<file path="config.mk">
export PLATFORM = asap7
export DESIGN_NAME = tl_phase_fsm_flat
export DESIGN_NICKNAME = d
export VERILOG_FILES = /design/src/rtl/tl_phase_fsm_pkg.sv /design/src/rtl/tl_phase_fsm_if.sv /design/src/rtl/tl_phase_fsm_light_decode.sv /design/src/rtl/tl_phase_fsm.sv /design/src/flat_wrapper.sv
export SDC_FILE = /design/constraint.sdc
export NUM_CORES = 1
export LEC_CHECK = 0
export BUFFER_PORTS_ARGS = -buffer_cell BUFx2_ASAP7_75t_R
export CORE_ASPECT_RATIO = 1.5
export CORE_MARGIN = 1
export CORE_UTILIZATION = 50
export CORNER = TC
export CTS_CLUSTER_SIZE = 14
export DETAILED_ROUTE_END_ITERATION = 10
export PLACE_DENSITY_LB_ADDON = 0.12
export SETUP_SLACK_MARGIN = 20.0
export SYNTH_ARGS = -nofsm -noshare
export SYNTH_HDL_FRONTEND = slang
export SYNTH_SLANG_ARGS = --single-unit
</file>
<file path="constraint.sdc">
# times in ps, capacitances in fF
create_clock -name CLK -period 410 [get_ports CLK]
set_input_delay 41 -clock CLK [delete_from_list [all_inputs] [get_ports CLK]]
set_output_delay 41 -clock CLK [all_outputs]
set_load 1 [all_outputs]
</file>
<file path="src/rtl/tl_phase_fsm_pkg.sv">
// Shared types for the traffic-light phase controller: phase/sub-state enums,
// lamp encodings, default durations and the normal phase successor.
package tl_pkg;

    typedef enum logic [2:0] {
        MAIN_G    = 3'd0,
        MAIN_Y    = 3'd1,
        ALL_RED_A = 3'd2,
        SIDE_G    = 3'd3,
        SIDE_Y    = 3'd4,
        ALL_RED_B = 3'd5,
        PED_WALK  = 3'd6,
        FLASH     = 3'd7
    } phase_e;

    typedef enum logic [1:0] {
        LOAD   = 2'd0,
        SETTLE = 2'd1,
        RUN    = 2'd2
    } sub_e;

    // Lamp encodings are {R,Y,G}
    localparam logic [2:0] RED = 3'b100;
    localparam logic [2:0] YEL = 3'b010;
    localparam logic [2:0] GRN = 3'b001;
    localparam logic [2:0] OFF = 3'b000;

    localparam int DEF_T_MAIN_G = 30;
    localparam int DEF_T_SIDE_G = 20;
    localparam int DEF_T_YELLOW = 4;
    localparam int DEF_T_ALLRED = 2;
    localparam int DEF_T_PED    = 10;

    function automatic phase_e next_phase(input phase_e p, input logic ped);
        case (p)
            MAIN_G:    return MAIN_Y;
            MAIN_Y:    return ALL_RED_A;
            ALL_RED_A: return SIDE_G;
            SIDE_G:    return SIDE_Y;
            SIDE_Y:    return ALL_RED_B;
            ALL_RED_B: return ped ? PED_WALK : MAIN_G;
            PED_WALK:  return MAIN_G;
            FLASH:     return ALL_RED_B;
            default:   return ALL_RED_B;
        endcase
    endfunction

endpackage

</file>
<file path="src/rtl/tl_phase_fsm_if.sv">
// Handshake between the phase controller and the downstream seconds timer.
interface tl_phase_fsm_if;
    logic        timer_enable;
    logic        timer_reset;
    logic [15:0] timer_seconds;
    logic        timer_finished;

    modport master (output timer_enable, output timer_reset, output timer_seconds,
                    input timer_finished);
    modport slave  (input timer_enable, input timer_reset, input timer_seconds,
                    output timer_finished);
endinterface

</file>
<file path="src/rtl/tl_phase_fsm_light_decode.sv">
// Phase (+ night blink bit) to lamp pattern; purely combinational.
// Flashing lamps only exist when NIGHT_FLASH_EN is defined.
module tl_light_decode
    import tl_pkg::*;
(
    input  phase_e     phase,
    input  logic       blink,
    output logic [2:0] main_light,
    output logic [2:0] side_light,
    output logic       ped_walk
);

`ifndef NIGHT_FLASH_EN
    logic unused_blink_s;
    assign unused_blink_s = blink;
`endif

    // Lamp pattern per phase; anything unexpected shows all-red
    always_comb begin
        main_light = RED;
        side_light = RED;
        ped_walk   = 1'b0;
        case (phase)
            MAIN_G:   main_light = GRN;
            MAIN_Y:   main_light = YEL;
            SIDE_G:   side_light = GRN;
            SIDE_Y:   side_light = YEL;
            PED_WALK: ped_walk   = 1'b1;
            FLASH: begin
`ifdef NIGHT_FLASH_EN
                main_light = blink ? YEL : OFF;
                side_light = blink ? RED : OFF;
`else
                main_light = RED;
                side_light = RED;
`endif
            end
            default: begin
                main_light = RED;
                side_light = RED;
                ped_walk   = 1'b0;
            end
        endcase
    end

endmodule

</file>
<file path="src/rtl/tl_phase_fsm.sv">
// Traffic-light phase sequencer driving a seconds timer via tl_phase_fsm_if.
// Optional night flashing mode is built when NIGHT_FLASH_EN is defined.
module tl_phase_fsm
    import tl_pkg::*;
#(
    parameter int T_MAIN_G = DEF_T_MAIN_G,
    parameter int T_SIDE_G = DEF_T_SIDE_G,
    parameter int T_YELLOW = DEF_T_YELLOW,
    parameter int T_ALLRED = DEF_T_ALLRED,
    parameter int T_PED    = DEF_T_PED
) (
    input  logic                 CLK,
    input  logic                 reset,
    input  logic                 ped_req,
    input  logic                 night,
    tl_phase_fsm_if.master       tmr,
    output logic [2:0]           main_light,
    output logic [2:0]           side_light,
    output logic                 ped_walk,
    output logic                 ped_pending
);

    phase_e      phase_r, phase_nxt_s;
    sub_e        sub_r, sub_nxt_s;
    logic        blink_r, blink_nxt_s;
    logic        ped_pending_r, ped_set_s, ped_nxt_s;
    logic        timer_enable_r;
    logic        timer_reset_r, timer_reset_s;
    logic [15:0] timer_seconds_r, timer_seconds_s;
    logic [2:0]  main_light_r, side_light_r, main_light_s, side_light_s;
    logic        ped_walk_r, ped_walk_s;

`ifndef NIGHT_FLASH_EN
    logic unused_night_s;
    assign unused_night_s = night;
`endif

    function automatic logic [15:0] phase_seconds(input phase_e p);
        case (p)
            MAIN_G:    return 16'(T_MAIN_G);
            MAIN_Y:    return 16'(T_YELLOW);
            ALL_RED_A: return 16'(T_ALLRED);
            SIDE_G:    return 16'(T_SIDE_G);
            SIDE_Y:    return 16'(T_YELLOW);
            ALL_RED_B: return 16'(T_ALLRED);
            PED_WALK:  return 16'(T_PED);
            FLASH:     return 16'd1;
            default:   return 16'(T_ALLRED);
        endcase
    endfunction

    // State and registered outputs
    always_ff @(posedge CLK) begin
        if (reset) begin
            phase_r         <= ALL_RED_B;
            sub_r           <= LOAD;
            blink_r         <= 1'b0;
            ped_pending_r   <= 1'b0;
            timer_enable_r  <= 1'b1;
            timer_reset_r   <= 1'b1;
            timer_seconds_r <= 16'(T_ALLRED);
            main_light_r    <= RED;
            side_light_r    <= RED;
            ped_walk_r      <= 1'b0;
        end else begin
            phase_r         <= phase_nxt_s;
            sub_r           <= sub_nxt_s;
            blink_r         <= blink_nxt_s;
            ped_pending_r   <= ped_nxt_s;
            timer_enable_r  <= 1'b1;
            timer_reset_r   <= timer_reset_s;
            timer_seconds_r <= timer_seconds_s;
            main_light_r    <= main_light_s;
            side_light_r    <= side_light_s;
            ped_walk_r      <= ped_walk_s;
        end
    end

    // Next phase/sub-state; the successor decision already sees this cycle's request
    always_comb begin
        phase_nxt_s = phase_r;
        sub_nxt_s   = sub_r;
        blink_nxt_s = blink_r;
        ped_set_s   = ped_pending_r | (ped_req & (phase_r != PED_WALK));
        case (sub_r)
            LOAD:   sub_nxt_s = SETTLE;
            SETTLE: sub_nxt_s = RUN;
            RUN: begin
                if (tmr.timer_finished) begin
                    sub_nxt_s   = LOAD;
                    phase_nxt_s = next_phase(phase_r, ped_set_s);
`ifdef NIGHT_FLASH_EN
                    if (night) begin
                        phase_nxt_s = FLASH;
                        blink_nxt_s = (phase_r == FLASH) ? ~blink_r : 1'b1;
                    end else begin
                        blink_nxt_s = 1'b0;
                    end
`endif
                end else begin
                    sub_nxt_s = RUN;
                end
            end
            default: begin
                sub_nxt_s   = LOAD;
                phase_nxt_s = ALL_RED_B;
            end
        endcase
        // Entering the walk serves the request; clear beats a simultaneous set
        ped_nxt_s = ((sub_nxt_s == LOAD) && (phase_nxt_s == PED_WALK)) ? 1'b0 : ped_set_s;
    end

    // Timer controls follow the state being entered
    always_comb begin
        timer_reset_s   = (sub_nxt_s == LOAD);
        timer_seconds_s = phase_seconds(phase_nxt_s);
    end

    tl_light_decode u_light_decode (
        .phase      (phase_nxt_s),
        .blink      (blink_nxt_s),
        .main_light (main_light_s),
        .side_light (side_light_s),
        .ped_walk   (ped_walk_s)
    );

    assign tmr.timer_enable  = timer_enable_r;
    assign tmr.timer_reset   = timer_reset_r;
    assign tmr.timer_seconds = timer_seconds_r;
    assign main_light        = main_light_r;
    assign side_light        = side_light_r;
    assign ped_walk          = ped_walk_r;
    assign ped_pending       = ped_pending_r;

endmodule

</file>
<file path="src/flat_wrapper.sv">
// flat-port wrapper written by rule: the top's interface ports become plain ports
module tl_phase_fsm_flat import tl_pkg::*;
#(
    parameter int T_MAIN_G = DEF_T_MAIN_G,
    parameter int T_SIDE_G = DEF_T_SIDE_G,
    parameter int T_YELLOW = DEF_T_YELLOW,
    parameter int T_ALLRED = DEF_T_ALLRED,
    parameter int T_PED    = DEF_T_PED
)
  (CLK, reset, ped_req, night, main_light, side_light, ped_walk, ped_pending, tmr_timer_enable, tmr_timer_reset, tmr_timer_seconds, tmr_timer_finished);
  tl_phase_fsm_if tmr_i ();
  input  logic CLK;
  input  logic reset;
  input  logic ped_req;
  input  logic night;
  output logic [2:0] main_light;
  output logic [2:0] side_light;
  output logic ped_walk;
  output logic ped_pending;
  output wire logic [$bits(tmr_i.timer_enable)-1:0] tmr_timer_enable;
  output wire logic [$bits(tmr_i.timer_reset)-1:0] tmr_timer_reset;
  output wire logic [$bits(tmr_i.timer_seconds)-1:0] tmr_timer_seconds;
  input wire logic [$bits(tmr_i.timer_finished)-1:0] tmr_timer_finished;
  assign tmr_timer_enable = tmr_i.timer_enable;
  assign tmr_timer_reset = tmr_i.timer_reset;
  assign tmr_timer_seconds = tmr_i.timer_seconds;
  assign tmr_i.timer_finished = tmr_timer_finished;
  tl_phase_fsm #(.T_MAIN_G(T_MAIN_G), .T_SIDE_G(T_SIDE_G), .T_YELLOW(T_YELLOW), .T_ALLRED(T_ALLRED), .T_PED(T_PED)) u_core (.CLK(CLK), .reset(reset), .ped_req(ped_req), .night(night), .tmr(tmr_i), .main_light(main_light), .side_light(side_light), .ped_walk(ped_walk), .ped_pending(ped_pending));
endmodule
</file>
==> results of run 1 <==
stage by stage:
| step | power, mW | hold slack (ps) | std cells | instance area, µm² |
|---|---|---|---|---|
| floorplan | 0.0906 | 46.7 | 120 | 14.0 |
| global placement | 0.0912 | 69.2 | 166 | 15.0 |
| detailed placement | 0.0916 | 70.1 | 166 | 15.0 |
| CTS | 0.124 | 15.3 | 170 | 15.4 |
| global route | 0.128 | 13.4 | 170 | 15.4 |
| finish | 0.123 | 15.9 | 170 | 15.4 |
synth_stat cells (all sizes together), types with 2 or more instances:
| master | instances | share of area, % |
|---|---|---|
| AOI21 | 4 | 3.4 |
| AND2 | 6 | 3.9 |
| NAND2 | 6 | 4.3 |
| AO21 | 8 | 5.3 |
| OA211 | 2 | 1.7 |
| NOR2 | 3 | 2.8 |
| OR3 | 4 | 2.6 |
| OA21 | 3 | 2.3 |
| INV | 20 | 6.6 |
| AND3 | 4 | 2.6 |
| DFFHQN | 19 | 41 |
| BUF | 17 | 11 |
| AND4 | 3 | 2.4 |
area by class of cell:
type / count / share of cell area, %
multi-input combinational: 52 / 35.5
tie: 12 / 3.40
inverter: 20 / 5.76
tap: 46 / 8.69
timing repair buffer: 17 / 8.03
sequential: 19 / 35.9
clock buffer: 4 / 2.74
cell families after synthesis:
logic type	Yosys count	synth area share, %
AND/OR/NAND/NOR	28	19.9
other	2	0.646
XOR/XNOR	2	2.48
buffers and inverters	37	18.0
flip-flops	19	40.9
AO/OA/AOI/OAI	22	18.1
where the power goes:
group          internal [mW]  switching (mW)
clock network         0.0178          0.0166
registers             0.0602         0.00377
logic                 0.0112          0.0139
total                 0.0891          0.0343
per-layer routing:
layer	routed length (µm)	global-route usage (%)	part of all wire, %	up-vias
M7	0	0	0	-
M6	0	0	0	0
M5	21	3.87	11	0
M4	15	1.38	7.7	22
M3	97	10.6	50	43
M2	60	8.98	31	396
M1	-	-	-	351
how the worst max path moves through the flow:
stage / start / endpoint / slack (ps) / cells past startpoint
floorplan: u_core.phase_r[0] / u_core.main_light[0] / 144 / 7
global placement: u_core.phase_r[1] / u_core.ped_pending / 129 / 6
detailed placement: u_core.phase_r[1] / u_core.ped_pending / 127 / 6
CTS: u_core.phase_r[1] / u_core.main_light[0] / 126 / 6
global route: u_core.phase_r[1] / u_core.main_light[0] / 113 / 6
finish: u_core.phase_r[1] / u_core.main_light[0] / 126 / 6
sequential cells by signal, indices dropped and copies added, names as in the netlist:
signal and count:
u_core.side_light 3, u_core.tmr.timer_reset 1, u_core.tmr.timer_seconds 5, u_core.ped_pending 1, u_core.phase_r 3, u_core.sub_r 2, u_core.main_light 3, u_core.ped_walk 1
==> run_results.csv, run 1 <==
group,metric,value,unit
detailed_routing,drt-pass1-iter-count,2,
yosys,yosysWarnings,2,
detailed_routing,vias,812,
floorplan,row_count,23,
floorplan,die_area,52.3,µm²
timing,relSlewSlack,72.3,%
critical_path,worstSetupEndpointType,"flop",
clocking,postCtsHoldBufs,0,
yosys,async_flop_share,0,%
pwr,power_density,7990,nW/µm²
layout,utilization,59.0,%
clocking,cts_tree,"built",
timing,finalSetupTns,0,ps
layout,final_common_cell,"BUFx2",
min_path,holdPathEnd,"u_core.tmr.timer_seconds[1]",
critical_path,cp.arrival,316,ps
detailed_routing,wl_per_cell,1.15,µm
critical_path,path_cells,"INVx1 -> OR4x1 -> NAND2x1 -> AOI22x1 -> OR3x1 -> NOR2x2",
min_path,hp-class,"in -> reg",
floorplan,die_w,6.25,µm
layout,mostFrequentLayoutCells,"BUFx2 (20), INVx1 (19), DFFHQNx1 (19), TIELOx1 (11), AO21x1 (7)",
yosys,syn_inst,110,
detailed_routing,routed_wl,195,µm
clocking,cts.repair.resized,0,
critical_path,ff2ff_setup_slack,126,ps
clocking,cts_inserted_buffers,3,
run,max_cap_violations,0,
clocking,cts_setup_buffers,0,
min_path,hold_path_depth,2,
layout,nets,130,
min_path,min-delay-start,"reset",
timing,finalMaxSlewViolations,0,
clocking,htree_levels,1,
layout,area_growth,14.0,%
timing,fin_ws,126,ps
critical_path,r2r-start,"u_core.phase_r[1]",
timing,max_clock_freq,3530,MHz
layout,fillers,160,
global_routing,grt_pass1_wl,328,µm
clocking,clock_path_buffers,2,
timing,final_hold_viol_count,0,
layout,antenna_cells,0,
timing,fin_crit,284,ps
timing,setup_viol,0,
critical_path,startpoint_type,"flop",
critical_path,slowest_stage,"DFFHQNx1",
run_status,status,"finished, final reports clean",
detailed_routing,drt-vias-per-instance,4.78,
critical_path,reg2reg_depth,6,
critical_path,slowest_delay,86,ps
detailed_routing,drc,0,
global_routing,grt_usage,5.10,%
critical_path,path_delay_family,"simple AND/OR/NAND/NOR gates",
critical_path,required,442,ps
floorplan,initial_core_util,51.8,%
critical_path,worst-setup-path-type,"reg -> reg",
yosys,synth_ff_type,"DFFHQNx1",
critical_path,crit_fanout,8,
clocking,clk-insertion-delay-late,46,ps
yosys,synth.distinct_cells,31,
layout,multiInputGateArea,5.48,µm²
timing,tightest_slew,88.8,ps
clocking,clk_pin_slew,33,ps
place,pre_cts_ws,127,ps
floorplan,core,26.2,µm²
global_routing,grt_max_degree,12,
clocking,clock_sinks,19,
layout,regArea,5.54,µm²
yosys,ys_seq_area_share,40.9,%
pwr,peakVddDrop,0.00335,V
place,dp_hpwl,167,µm
clocking,cts_root_buffer,"BUFx2",
pwr,leakage,12.9,nW
yosys,avgSynthCellArea,0.123,µm²
timing,fin_skew,4.24,ps
timing,rsz0062_at_grt,"false",
layout,drive_above_1_share,32.3,%
critical_path,path_buf_inv,1,
yosys,syn_area,13.5,µm²
yosys,ys_ff_latch,19,
floorplan,ios,31,
timing,finalCritPeriodShare,69.2,%
global_routing,overflow,0,
place,gp_congestion,0.532,
floorplan,fp.dieH,8.37,µm
global_routing,grt_pass1_vias,811,
detailed_routing,drt_iter0_drc,5,
critical_path,r2r-end,"u_core.main_light[0]",
place,io_buffers,17,
detailed_routing,antenna_left,0,
Note: power is estimated with default switching activity, not from simulation.
==> run 2, diff against run 1 <==
ABC_AREA = 1   (was default)
clock period = 290 ps   (was 410 ps; I/O delays follow)
==> run 2 against run 1 <==
  * Clock skew increased by 0.20 ps
  * Register-to-register slack lost 98 ps
  * Setup slack worse by 98 ps
  * Final area is 24% higher
  * Wire length grew 22%
  * Largest cell class is now multi-input combinational cells
  * Largest power group unchanged
==> run_results.csv, run 2 <==
group,metric,value,unit
global_routing,grt_max_degree,11,
layout,fin_area,19.1,µm²
critical_path,cp.arrival,297,ps
timing,relSlewSlack,75.3,%
run,max_cap_violations,0,
critical_path,r2r-start,"u_core.phase_r[1]",
yosys,ys_seq_area_share,34.9,%
detailed_routing,drc,0,
place,placed_area,18.0,µm²
critical_path,startpoint_type,"flop",
global_routing,grt_pass1_wl,412,µm
critical_path,worst-setup-path-type,"reg -> reg",
layout,utilization,62.4,%
yosys,synth_common_cells,"INVx1 (26), DFFHQNx1 (19), BUFx2 (13), NAND2x1 (11), OAI21x1 (11)",
yosys,yosys.area.top_type_share,34.9,%
critical_path,worstSetupEndpointType,"flop",
pwr,leakage,17.1,nW
critical_path,path_cells,"BUFx6f -> XNOR2x1 -> NAND2x1 -> NAND2x1 -> NAND2x2 -> INVx4 -> OAI21x1 -> NAND2x1 -> AND2x2",
timing,max_clock_freq,3820,MHz
critical_path,path_delay_family,"simple AND/OR/NAND/NOR gates",
timing,final_hold_viol_count,0,
yosys,avgSynthCellArea,0.121,µm²
yosys,syn_area,15.9,µm²
layout,drive_above_1_share,31.4,%
layout,multiInputGateArea,7.23,µm²
place,pre_cts_ws,-0.560,ps
clocking,cts_root_buffer,"BUFx2",
clocking,htree_levels,1,
layout,mostFrequentLayoutCells,"INVx1 (25), BUFx2 (22), DFFHQNx1 (18)",
detailed_routing,wl_per_cell,1.14,µm
critical_path,cp-startpoint,"u_core.phase_r[1]",
layout,largest_register_ffs,5,
floorplan,row_count,25,
detailed_routing,antenna_left,0,
detailed_routing,drt_iter0_drc,14,
min_path,min-delay-start,"reset",
detailed_routing,drt-vias-per-instance,4.63,
timing,finalCritPeriodShare,90.2,%
critical_path,slowest_stage,"DFFHQNx1",
timing,fin_skew,4.44,ps
clocking,clk_pin_slew,30,ps
timing,rsz0062_at_grt,"true",
layout,regArea,5.55,µm²
critical_path,crit_top_cell,"NAND2x1",
run_status,status,"finished, final reports clean",
place,io_buffers,17,
floorplan,die_w,6.60,µm
place,dp_hpwl,204,µm
yosys,synth.most_common_cell,"INVx1",
pwr,power_density,8920,nW/µm²
timing,fin_crit,262,ps
floorplan,fp.dieH,8.90,µm
timing,setup_viol,0,
detailed_routing,routed_wl,238,µm
floorplan,initial_core_util,51.8,%
floorplan,ios,31,
pwr,peakVddDrop,0.00231,V
timing,tightest_slew,79.1,ps
layout,area_growth,20.5,%
critical_path,required,326,ps
timing,finalMaxSlewViolations,0,
global_routing,grt_pass1_vias,1020,
yosys,synth_area_leaders,"DFFHQNx1 (35%), OAI21x1 (8.1%), AOI21x1 (7.4%), INVx1 (7.2%), NAND2x1 (6.1%)",
yosys,yosysWarnings,2,
place,gp_congestion,0.505,
timing,fin_ws,28.3,ps
yosys,async_flop_share,0,%
clocking,cts_inserted_buffers,3,
yosys,synth_ff_type,"DFFHQNx1",
layout,antenna_cells,0,
yosys,yosys.area.top_type,"DFFHQNx1",
layout,fillers,183,
clocking,clk-insertion-delay-late,46,ps
critical_path,path_buf_inv,2,
clocking,clock_sinks,19,
floorplan,core,30.6,µm²
min_path,hp-class,"in -> reg",
yosys,ys_ff_latch,19,
global_routing,overflow,0,
yosys,syn_inst,131,
detailed_routing,vias,968,
critical_path,slowest_delay,58,ps
critical_path,crit_fanout,6,
global_routing,grt_usage,5.61,%
floorplan,die_area,58.7,µm²
yosys,synth.distinct_cells,25,
detailed_routing,drt-pass1-iter-count,2,
clocking,clock_path_buffers,2,
clocking,cts_tree,"built",
layout,nets,165,
layout,final_common_cell,"INVx1",
run 2: changes by cell type after synthesis, moves of 5 or more:
cell	previous run	this run
OAI21x1	1	11
INVx1	19	26
NOR2x1	1	8
AO21x1	7	2
AOI21x1	4	10
NAND2x1	5	11
run 2: path summary, 6_finish.rpt:
| kind | to | slack [ps] | cells after the start |
|---|---|---|---|
| worst min-delay path | u_core.tmr.timer_seconds[3] | 14 | 3 |
| worst max-delay path | u_core.tmr.timer_seconds[4] | 28 | 9 |
| worst max register to register | u_core.tmr.timer_seconds[4] | 28 | 9 |
| worst min register to register | u_core.sub_r[1] | 59 | 1 |
run 2: per-stage QoR:
step	setup TNS, ps	hold WS [ps]	power [mW]	instances
after CTS	0	12.3	0.169	205
final	0	13.5	0.170	209
after detailed placement	-0.560	51.6	0.133	196
after floorplan	0	49.0	0.129	141
after global routing	0	11.6	0.176	209
after global placement	0	51.2	0.133	196
run 2: cell families after synthesis:
logic type | count (synthesis) | share of synthesized area [%]
AOI/OAI and AO/OA | 24 | 17.2
xor gates and xnor gates | 1 | 1.10
buffers and inverters | 47 | 18.9
DFF | 19 | 34.9
other | 2 | 0.551
and+or+nand+nor | 38 | 27.3
run 2: where the power goes:
group	switching, mW	leakage (nW)	internal, mW
registers	0.00340	4.23	0.0840
clock network	0.0229	0.273	0.0141
logic	0.0285	12.5	0.0176
run 2: repair_timing:
item                       CTS  global route
setup endpoints to repair    9             8
hold endpoints to repair     2             0
hold buffers                 1             0
setup buffers                4             4
resized for setup            1             1
pin swaps                    2             4
run 2: final cells by class:
type,count,share of cell area (%)
clock buffers,4,1.53
inverters,31,8.24
multi-input cells,63,37.8
flip-flops and latches,19,29.1
well taps,50,7.63
tie cells,12,2.75
repair buffers,30,13.0
run 2: worst register-to-register path: cells and delay by family (launching register included):
family	cells	stage delay, ps
flops	1	58
xor+xnor	1	29
buf+inv	2	46
simple gates	5	99
compound gates	1	21
run 2: per-layer routing:
metal,track usage [%],wire length [µm]
M7,0,0
M6,0,0
M5,4.43,23
M4,1.83,10
M3,12.1,130
M2,8.83,73
